--- src/rtl/ex_div.sv ---
// rtl/ex_div.sv - radix-2 restoring 32-bit divider for the EX stage (DIV/DIVU)
// Optional signed support is enabled with `define DIV_SIGNED_EN.
module ex_div (
  input  logic        clk,
  input  logic        rst,
  input  logic        start_in,
  input  logic        annul_in,
  input  logic        signed_div_in,
  input  logic [31:0] opdata1_in,
  input  logic [31:0] opdata2_in,
  output logic [31:0] write_lo_data_out,
  output logic [31:0] write_hi_data_out,
  output logic        ready_out
);

  localparam int DATA_BUS = 32;

  typedef enum logic [1:0] {DIV_FREE, DIV_BY_ZERO, DIV_ON, DIV_END} state_t;

  state_t              state, state_nxt;
  logic [4:0]          cnt;
  logic [DATA_BUS-1:0] rem, quo, dvsr;
  logic [DATA_BUS:0]   diff;
  logic                load, step, finish;
  logic [DATA_BUS-1:0] op1_abs, op2_abs, quo_fix, rem_fix;

`ifdef DIV_SIGNED_EN
  logic neg1, neg2, neg_q, neg_r;

  assign neg1    = signed_div_in & opdata1_in[DATA_BUS-1];
  assign neg2    = signed_div_in & opdata2_in[DATA_BUS-1];
  assign op1_abs = neg1 ? -opdata1_in : opdata1_in;
  assign op2_abs = neg2 ? -opdata2_in : opdata2_in;
  assign quo_fix = neg_q ? -quo : quo;
  assign rem_fix = neg_r ? -rem : rem;

  // Remainder takes the dividend's sign; quotient is negative when signs differ.
  always_ff @(posedge clk or negedge rst) begin
    if (!rst) begin
      neg_q <= 1'b0;
      neg_r <= 1'b0;
    end else if (load) begin
      neg_q <= neg1 ^ neg2;
      neg_r <= neg1;
    end
  end
`else
  logic unused_signed;

  assign unused_signed = signed_div_in;
  assign op1_abs       = opdata1_in;
  assign op2_abs       = opdata2_in;
  assign quo_fix       = quo;
  assign rem_fix       = rem;
`endif

  // Trial subtraction of the divisor from the partial remainder plus next dividend bit.
  assign diff = {rem, quo[DATA_BUS-1]} - {1'b0, dvsr};

  always_ff @(posedge clk or negedge rst) begin
    if (!rst) state <= DIV_FREE;
    else      state <= state_nxt;
  end

  always_comb begin
    state_nxt = state;
    case (state)
      DIV_FREE:    if (start_in && !annul_in)
                     state_nxt = (opdata2_in == '0) ? DIV_BY_ZERO : DIV_ON;
      DIV_BY_ZERO: state_nxt = annul_in ? DIV_FREE : DIV_END;
      DIV_ON:      if (annul_in)          state_nxt = DIV_FREE;
                   else if (cnt == 5'd31) state_nxt = DIV_END;
      DIV_END:     if (!start_in) state_nxt = DIV_FREE;
      default:     state_nxt = DIV_FREE;
    endcase
  end

  always_comb begin
    load   = 1'b0;
    step   = 1'b0;
    finish = 1'b0;
    case (state)
      DIV_FREE: load   = start_in && !annul_in;
      DIV_ON:   step   = !annul_in;
      DIV_END:  finish = start_in;
      default:  ;
    endcase
  end

  always_ff @(posedge clk or negedge rst) begin
    if (!rst) begin
      cnt               <= '0;
      rem               <= '0;
      quo               <= '0;
      dvsr              <= '0;
      write_lo_data_out <= '0;
      write_hi_data_out <= '0;
      ready_out         <= 1'b0;
    end else begin
      if (load) begin
        // A zero divisor leaves quotient and remainder at 0 for the result.
        rem  <= '0;
        quo  <= (opdata2_in == '0) ? '0 : op1_abs;
        dvsr <= op2_abs;
        cnt  <= '0;
      end else if (step) begin
        cnt <= cnt + 5'd1;
        if (!diff[DATA_BUS]) begin
          rem <= diff[DATA_BUS-1:0];
          quo <= {quo[DATA_BUS-2:0], 1'b1};
        end else begin
          rem <= {rem[DATA_BUS-2:0], quo[DATA_BUS-1]};
          quo <= {quo[DATA_BUS-2:0], 1'b0};
        end
      end
      ready_out         <= finish;
      write_lo_data_out <= finish ? quo_fix : '0;
      write_hi_data_out <= finish ? rem_fix : '0;
    end
  end

endmodule

--- config.mk ---
export PLATFORM = asap7
export DESIGN_NAME = ex_div
export DESIGN_NICKNAME = d
export VERILOG_FILES = /design/src/rtl/ex_div.sv
export SDC_FILE = /design/constraint.sdc
export NUM_CORES = 1
export LEC_CHECK = 0
export BUFFER_PORTS_ARGS = -buffer_cell BUFx2_ASAP7_75t_R
export CORE_MARGIN = 1
export CORE_UTILIZATION = 40
export CORNER = BC
export CTS_CLUSTER_SIZE = 24
export DETAILED_ROUTE_END_ITERATION = 16
export GPL_TIMING_DRIVEN = 0
export PLACE_DENSITY_LB_ADDON = 0.05
export SETUP_SLACK_MARGIN = 15.0
export SYNTH_ARGS = -nofsm -noshare
export SYNTH_HDL_FRONTEND = slang
export SYNTH_SLANG_ARGS = --single-unit
--- constraint.sdc ---
# times in ps, capacitances in fF
create_clock -name clk -period 760 [get_ports clk]
set_clock_uncertainty 5 [all_clocks]
set_input_delay 38 -clock clk [delete_from_list [all_inputs] [get_ports clk]]
set_output_delay 38 -clock clk [all_outputs]
set_load 2 [all_outputs]
---- After elaboration in Yosys (flattened, before gate mapping) ----
Index checks and enable logic that the tools add are counted.
storage, ports and cells
  register bits after elaboration ......... 168
  input port bits ......................... 69
  output and inout port bits .............. 65
cells by class
  add/sub/neg operators ................... 2
  equality and inequality tests ........... 7
  mux-type cells .......................... 21
  reduce and logical (&&, ||, !) cells .... 6
operator list
  cell                   number
  $mux W32               8
  $sub A33 B32 Y33       1
  $logic_not A32 Y1      1
  $mux W2                6
  $mux W5                2
  $pmux W2 S4            1
  $add A5 B1 Y5 const B  1
  $eq A5 B5 Y1 const B   1
  $eq A2 B2 Y1 const B   2
  $mux W1                4
  $ne A2 B2 Y1 const B   2
  $ne A3 B3 Y1 const B   1
  $reduce_and A3 Y1      1
  $eq A2 B1 Y1 const B   1
  $logic_not A2 Y1       1
  $reduce_bool A2 Y1     1
  $logic_and A1 B1 Y1    1
  $logic_not A1 Y1       1

---- Depth between registers and ports, before layout ----
Gate-level depths: netlist (run 1).
  depth in word-level cells ............... 4
  gate-level depth with buffers ........... 13

---- Worst setup path after synthesis (run 1) ----
Ideal clock, no wire load.
  path kind ............................... reg-to-reg
  start point ............................. register dvsr[0]
  end point ............................... register rem[12]
  arrival ................................. 298.7 ps
  setup slack ............................. 441.6 ps
  stages on the path, launching flop included .. 14
  buffers on the path ..................... 1
  cell sequence ........................... DFFASRHQNx1 INVx1 AND2x2 FAx1 MAJx2 OA211x2 AO21x2 AO21x2 OAI21x1 AO211x2 BUFx6f AND3x1 XNOR2x1 AO22x2
between the ends
  word-level cells in the longest chain between the ends .. 4
ends and longest elaborated chain
  item                    RTL line  text
  start, declared         22        logic [DATA_BUS-1:0] rem, quo, dvsr;
  start signal, assigned  104       dvsr <= op2_abs;
  $sub A33 B32 Y33        58        assign diff = {rem, quo[DATA_BUS-1]} - {1'b0, dvsr};
  $mux W32                108       if (!diff[DATA_BUS]) begin
  $mux W32                106       end else if (step) begin
  $mux W32                100       if (load) begin
  end signal, assigned    109       rem <= diff[DATA_BUS-1:0];
  end signal, assigned    112       rem <= {rem[DATA_BUS-2:0], quo[DATA_BUS-1]};
  end, declared           22
No other way between the ends. The select of a mux whose other input is x is not followed.
A chain may end at the register's enable or synchronous reset.

---- Worst setup path after layout (run 1) ----
  start point ............................. register dvsr[0]
  end point ............................... register rem[29]
The elaborated chain is that of the path after synthesis.

==> results of run 1 <==
[repair_timing]
| item | CTS | global route |
|---|---|---|
| hold endpoints to repair | 106 | 6 |
| hold buffers | 95 | 6 |
| setup buffers | 0 | 0 |
| resized for setup | 0 | 0 |
[path summary, 6_finish.rpt]
kind / endpoint / startpoint / slack [ps]
max: rem[29] / dvsr[0] / 393
min: quo[13] / opdata1_in[13] / 4
max reg2reg: rem[29] / dvsr[0] / 393
min reg2reg: write_lo_data_out[14] / quo[14] / 35
max in group asynchronous: write_lo_data_out[29] / rst / 677
min in group asynchronous: write_hi_data_out[4] / rst / 8
[layer usage]
layer	share of wire	vias to the layer above	global-route usage
M7	0	-	0
M6	0	0	0
M5	0.031	2	0.0245
M4	0.067	108	0.0251
M3	0.49	519	0.186
M2	0.42	5900	0.228
M1	-	3848	-
[cell usage after synthesis (all sizes together), types with 2 or more instances]
library cell and n:
AO32 24, OR5 4, AND3 22, AND2 72, OR2 10, OA31 5
OR3 15, XOR2 17, DFFASRHQN 168, OA21 16, MAJ 10, NAND2 23
OR4 7, OAI21 10, NOR2 82, XNOR2 49, NAND3 10, BUF 45
AO21 83, AND4 6, OA211 17, AO31 2, INV 155, AO22 23
AO221 35, AOI21 30
[registers in the layout (all words and copies together) (netlist names)]
register	count
cnt	5
dvsr	32
quo	32
ready_out	1
rem	32
state	2
write_hi_data_out	32
write_lo_data_out	32
[power groups by stage]
stage	Clock [mW]	Sequential, mW	Combinational (mW)
2_1_floorplan	0	0.320	0.206
3_3_place_gp	0	0.329	0.241
6_report	0.306	0.323	0.255
5_1_grt	0.320	0.325	0.267
3_5_place_dp	0	0.328	0.243
4_1_cts	0.310	0.323	0.254
[critical path, stage by stage, from the launching register on]
cell and delay [ps]:
DFFASRHQNx1 48, INVx1 15, AND2x2 19, FAx1 20, MAJx2 27, OA211x2 27
AO21x2 23, AO21x2 28, OAI21x1 17, AO211x2 32, BUFx6f 21, AND3x1 24
XNOR2x1 17, AO22x2 17
[cells by family after synthesis]
logic type	after synthesis	share of synthesized area
compound gates	254	0.213
buf+inv	200	0.0759
flops	168	0.457
simple gates	252	0.166
fa+ha+maj	11	0.0109
other cells	1	0.000314
xor+xnor	66	0.0772
[layout make-up]
| type | count | area share |
|---|---|---|
| clock buffer | 22 | 0.0245 |
| sequential | 168 | 0.366 |
| inverter | 155 | 0.0390 |
| timing repair buffer | 235 | 0.101 |
| tap | 136 | 0.0228 |
| tie | 168 | 0.0422 |
| clock inverter | 10 | 0.00812 |
| multi-input combinational | 583 | 0.374 |
| buffer | 45 | 0.0218 |
==> flow_summary.ini, run 1 <==
[run_status]
status = completed

[floorplan]
io_pins = 134
fp.dieH_um = 20.7
core_sq_um = 342
dieArea_sq_um = 427
row_count = 68
die_w_um = 20.7
initial_core_util = 0.408

[power]
p_per_area_nw_per_um2 = 5080
p_comb_frac = 0.289
p_seq_frac = 0.365
clkPwrFrac = 0.346
p_int_mw = 0.578
p_total_mw = 0.884
p_sw_frac = 0.346
p_switching_mw = 0.306
ir_drop_uv = 2030
leakage_nw = 90.0

[setup_path]
critPathLaunchType = flop
path_class = reg -> reg
critPathMaxFanout = 10
endpoint_kind = flop
cp.arrival_ps = 411
reg2reg_depth = 13
worstPathRequired_ps = 804

[cells_and_area]
regArea_sq_um = 63.7
multi_input_area_sq_um = 65.2
final_cells = 1522
num-nets-final = 1443
final_common_cell = BUFx2
layout_common_cells = BUFx2, DFFASRHQNx1, TIEHIx1
num_antenna_cells = 0
drive_above_1_share = 0.367
utilization = 0.509
fill_cells = 1886
fin_area_sq_um = 174
syn_to_final_growth_pct = 24.8

[synthesis]
ys_seq_elements = 168
yosys_warnings = 1
yosys.area.top_type = DFFASRHQNx1
synth.area.top_cells = DFFASRHQNx1, NOR2x1, AO21x1
syn_area_per_cell_sq_um = 0.147
seq_area_frac_synth = 0.457
syn_inst = 952
synth_top_area_frac = 0.457
synthDistinctLibCells = 48
synthArstFlopShare = 1.00
syn_area_sq_um = 139
synth_ff_type = DFFASRHQNx1

[placed_design]
post-place-ws_ps = 406
placed_cell_area_sq_um = 161
dp_hpwl_um = 2460
gp_congestion = 0.563
dpl.cell_count = 1389
portBuffers = 132

[global_routing]
gr-total-overflow = 0
grt_max_degree = 66
grt_pass1_vias = 9421
grt_usage = 0.0946
grt_pass1_wl_um = 5050

[sta]
final.setup.worst_slack_ps = 393
rsz0062_at_grt = false
fmax_mhz = 2730
max-slew-margin-rel = 0.550
hold_ws_ps = 3.60
hold_violations = 0
period_needed_ps = 367
final-setup-viol-count = 0
tightest_slew_ps = 144
post-route-period-util = 0.483
setup_tns_ps = 0
timing.final.max_slew_violations = 0

[flow_run]
cap_violations = 0

[detailed_routing]
wl_m2_um = 1370
m4_length_um = 220
totalWireLength_um = 3290
drt_pass1_iterations = 4
wl_per_cell_um = 2.16
drt_iter0_markers = 239
drc = 0
drtAntennaViolNets = 0
route.m3.wl_um = 1600
via_per_inst = 6.82
vias = 10377

[clocking]
cts_tree = built
clock_path_buffers = 2
numClockSinks = 168
cts-root-buf = BUFx4
cts_inserted_buffers = 17
path_clk_slew_ps = 15
insertion_delay_ps = 65
htreeDepth = 4

[worst_hold_path]
hp-class = in -> reg
min_path_cells = 5
Power figures use the tool's default switching activity.
==> inputs of run 2 (changes only) <==
- clock period: 760 -> 380 ps (I/O delays scaled with it)
==> flow_summary.ini, run 2 (synthesis gave the netlist of run 1 again) <==
[sta]
rsz0062_at_grt = false
timing.final.max_slew_violations = 0
hold_violations = 0
post-route-period-util = 0.943
period_needed_ps = 358
fmax_mhz = 2790
setup_tns_ps = 0
final-setup-viol-count = 0
hold_ws_ps = 4.44
final.setup.worst_slack_ps = 21.6
tightest_slew_ps = 187
max-slew-margin-rel = 0.416

[detailed_routing]
drc = 0
m4_length_um = 228
drt_iter0_markers = 285
drtAntennaViolNets = 0
wl_m2_um = 1380
route.m3.wl_um = 1660
wl_per_cell_um = 2.05
vias = 10831
via_per_inst = 6.58
drt_pass1_iterations = 4
totalWireLength_um = 3370

[cells_and_area]
layout_common_cells = BUFx2, DFFASRHQNx1, TIEHIx1
syn_to_final_growth_pct = 31.3
regArea_sq_um = 63.7
fill_cells = 1914
drive_above_1_share = 0.419
num_antenna_cells = 0
num-nets-final = 1567
multi_input_area_sq_um = 65.2
final_common_cell = BUFx2

[setup_path]
critPathMaxFanout = 10
endpoint_kind = flop
reg2reg_depth = 13
worstPathRequired_ps = 424
reg2reg_slack_ps = 22
path_class = reg -> reg
cp.arrival_ps = 402
critPathLaunchType = flop

[global_routing]
grt_usage = 0.0970
grt_pass1_wl_um = 5210
grt_max_degree = 66
gr-total-overflow = 0
grt_pass1_vias = 9976

[floorplan]
core_sq_um = 342
io_pins = 134
initial_core_util = 0.408
fp.dieH_um = 20.7
row_count = 68
dieArea_sq_um = 427
die_w_um = 20.7

[power]
p_total_mw = 1.80
clkPwrFrac = 0.339
p_comb_frac = 0.303
p_seq_frac = 0.358
ir_drop_uv = 4060
p_int_mw = 1.18
leakage_nw = 96.3
p_switching_mw = 0.621
p_per_area_nw_per_um2 = 9850
p_sw_frac = 0.344

[placed_design]
portBuffers = 132
dp_hpwl_um = 2460
gp_congestion = 0.563
post-place-ws_ps = 26.3

[flow_run]
cap_violations = 0

[worst_hold_path]
min_path_cells = 5
hp-class = in -> reg

[clocking]
clock_path_buffers = 2
path_clk_slew_ps = 15
cts_tree = built
cts_resized = 0
cts_inserted_buffers = 17
htreeDepth = 4
insertion_delay_ps = 66
numClockSinks = 168
cts-root-buf = BUFx4

[run_status]
status = completed
## run 2: per-stage QoR
stage | instances | utilization | area [sq um]
after floorplan | 1119 | - | 147
after global placement | 1387 | 0.469 | 160
after detailed placement | 1389 | 0.471 | 161
after CTS | 1644 | 0.535 | 183
after global routing | 1646 | 0.535 | 183
final | 1646 | 0.535 | 183
## run 2: area by class of cell
class / instances / share of cell area
sequential: 168 / 0.348
clock buffer: 22 / 0.0232
tie: 168 / 0.0401
inverter: 155 / 0.0371
buffer: 45 / 0.0207
multi-input combinational: 583 / 0.356
timing repair buffer: 359 / 0.146
clock inverter: 10 / 0.00772
tap: 136 / 0.0217
## run 2: path summary, 6_finish.rpt
kind	from	endpoint
setup / recovery	dvsr[0]	rem[29]
hold / removal	opdata2_in[19]	dvsr[19]
setup reg to reg	dvsr[0]	rem[29]
hold reg to reg	quo[14]	write_lo_data_out[14]
max in group asynchronous	rst	write_lo_data_out[8]
min in group asynchronous	rst	rem[3]
## run 2: worst max-delay path: stages, from the launching register on
cell and delay, ps:
DFFASRHQNx1 49, INVx1 15, AND2x2 19, FAx1 20, MAJx2 27, OA211x2 27
AO21x2 23, AO21x2 25, OAI21x1 16, AO211x2 28, BUFx6f 20, AND3x1 24
XNOR2x1 17, AO22x2 17
## run 2: metal layers
layer / up-vias / global-route usage / share of wire
M3: 521 / 0.195 / 0.49
M4: 105 / 0.0249 / 0.068
M2: 6109 / 0.230 / 0.41
M6: 0 / 0 / 0
M5: 0 / 0.0255 / 0.032
M1: 4096 / - / -
M7: - / 0 / 0
## run 2: repair_timing
| action | in CTS | in global routing |
|---|---|---|
| hold endpoints to repair | 119 | 0 |
| hold buffers | 223 | 0 |
| setup buffers | 0 | 2 |
| setup endpoints to repair | 0 | 7 |
## run 2: power groups by stage
stage	logic (mW)	clock network [mW]	registers (mW)
2_1_floorplan	0.413	0	0.641
3_3_place_gp	0.481	0	0.659
3_5_place_dp	0.485	0	0.656
4_1_cts	0.545	0.620	0.646
5_1_grt	0.571	0.640	0.651
6_report	0.547	0.611	0.646
==> inputs of run 3 (changes only) <==
- RECOVER_POWER: not set -> 50
==> flow_summary.ini, run 3 (synthesis gave the netlist of run 1 again) <==
[run_status]
status = completed

[placed_design]
dp_hpwl_um = 2460
placed_cell_area_sq_um = 161
gp_congestion = 0.563
portBuffers = 132
post-place-ws_ps = 26.3

[floorplan]
die_w_um = 20.7
row_count = 68
initial_core_util = 0.408
io_pins = 134
dieArea_sq_um = 427
core_sq_um = 342
fp.dieH_um = 20.7

[sta]
final-setup-viol-count = 0
timing.final.max_slew_violations = 0
hold_violations = 0
final.setup.worst_slack_ps = 21.6
rsz0062_at_grt = false
tightest_slew_ps = 295
fmax_mhz = 2790
post-route-period-util = 0.943
setup_tns_ps = 0
max-slew-margin-rel = 0.0789
period_needed_ps = 358

[clocking]
cts_inserted_buffers = 17
insertion_delay_ps = 66
cts_tree = built
clock_path_buffers = 2
path_clk_slew_ps = 15
htreeDepth = 4
cts-root-buf = BUFx4
numClockSinks = 168

[detailed_routing]
route.m3.wl_um = 1660
wl_m2_um = 1380
wl_per_cell_um = 2.05
drtAntennaViolNets = 0
via_per_inst = 6.59
highest_layer = M5
vias = 10839
drt_iter0_markers = 285
totalWireLength_um = 3380
drt_pass1_iterations = 4
drc = 0
m4_length_um = 231

[cells_and_area]
num-nets-final = 1567
drive_above_1_share = 0.419
syn_to_final_growth_pct = 30.9
final_common_cell = BUFx2
fin_area_sq_um = 183
fill_cells = 1917
num_antenna_cells = 0
layout_common_cells = BUFx2, DFFASRHQNx1, TIEHIx1

[power]
p_per_area_nw_per_um2 = 9870
leakage_nw = 95.8
ir_drop_uv = 4060

[setup_path]
critPathMaxFanout = 10
cpLargestDelayFamily = compound AO/OA/AOI/OAI gates
path_class = reg -> reg
worstPathCellList = INVx1, AND2x2, FAx1, MAJx2, OA211x2, AO21x2, AO21x2, OAI21x1, AO211x2, BUFx6f, AND3x1, XNOR2x1, AO22x2
slowest_delay_ps = 49
reg2reg_slack_ps = 22
crit_buf_inv = 2
slowest_stage = DFFASRHQNx1
worstPathRequired_ps = 424
critPathLaunchType = flop
endpoint_kind = flop
cp.arrival_ps = 403
cpMostUsedCell = AO21x2

[flow_run]
cap_violations = 0

[global_routing]
grt_pass1_wl_um = 5210
grt_max_degree = 66
grt_usage = 0.0970
gr-total-overflow = 0
grt_pass1_vias = 9976

[worst_hold_path]
hp-class = in -> reg
==> run 3: cell count changes in the layout (fill, tap and decap cells not counted) <==
cell | before | now
BUFx2 | 392 | 394
BUFx16f | 2 | 0
==> run 3: cell type report <==
cell class,count,area (sq um),area share
multi-input cells,583,65.2,0.357
flip-flops and latches,168,63.7,0.349
repair buffers,359,26.2,0.144
tie cells,168,7.35,0.0402
inverters,155,6.79,0.0372
clock buffers,22,4.26,0.0233
well taps,136,3.97,0.0217
plain buffers,45,3.79,0.0208
clock inverters,10,1.41,0.00774
==> run 3: layer usage <==
layer / vias to the layer above / global-route usage
M1: 4096 / -
M2: 6108 / 0.230
M3: 530 / 0.195
M4: 105 / 0.0249
M5: 0 / 0.0255
M6: 0 / 0
M7: - / 0
==> run 3: worst register-to-register path: stages (launching register included) <==
cell	delay, ps
DFFASRHQNx1	49
INVx1	15
AND2x2	19
FAx1	20
MAJx2	28
OA211x2	27
AO21x2	24
AO21x2	26
OAI21x1	18
AO211x2	29
BUFx6f	23
AND3x1	27
XNOR2x1	17
AO22x2	17
==> run 3: worst paths after layout <==
kind / start / end / depth (start not counted)
min in group asynchronous: rst / rem[4] / 6
worst min register to register: quo[14] / write_lo_data_out[14] / 1
worst min-delay path: opdata2_in[19] / dvsr[19] / 5
worst max register to register: dvsr[0] / rem[29] / 13
max in group asynchronous: rst / rem[29] / 7
worst max-delay path: dvsr[0] / rem[29] / 13
==> run 3: where the power goes <==
part           internal (mW)  switching (mW)  leakage, nW  total, mW
Clock                  0.330           0.281         4.78      0.611
Sequential             0.555          0.0911         18.0      0.647
Combinational          0.296           0.249         73.0      0.545
==> run 3: per-stage QoR <==
step / hold WS [ps] / cells / utilization / total power [mW]
2_1_floorplan: -2.90 / 1119 / - / 1.05
3_3_place_gp: 26.6 / 1387 / 0.469 / 1.14
3_5_place_dp: 26.9 / 1389 / 0.471 / 1.14
4_1_cts: 1.42 / 1644 / 0.535 / 1.81
5_1_grt: 0.347 / 1646 / 0.534 / 1.86
6_report: 4.43 / 1646 / 0.534 / 1.80
==> run 3: repair_timing <==
| item | CTS | global route |
|---|---|---|
| resized for setup | 0 | 0 |
| setup buffers | 0 | 2 |
| endpoints found under the setup margin | 0 | 7 |
| hold endpoints to repair | 119 | 0 |
| hold buffers | 223 | 0 |
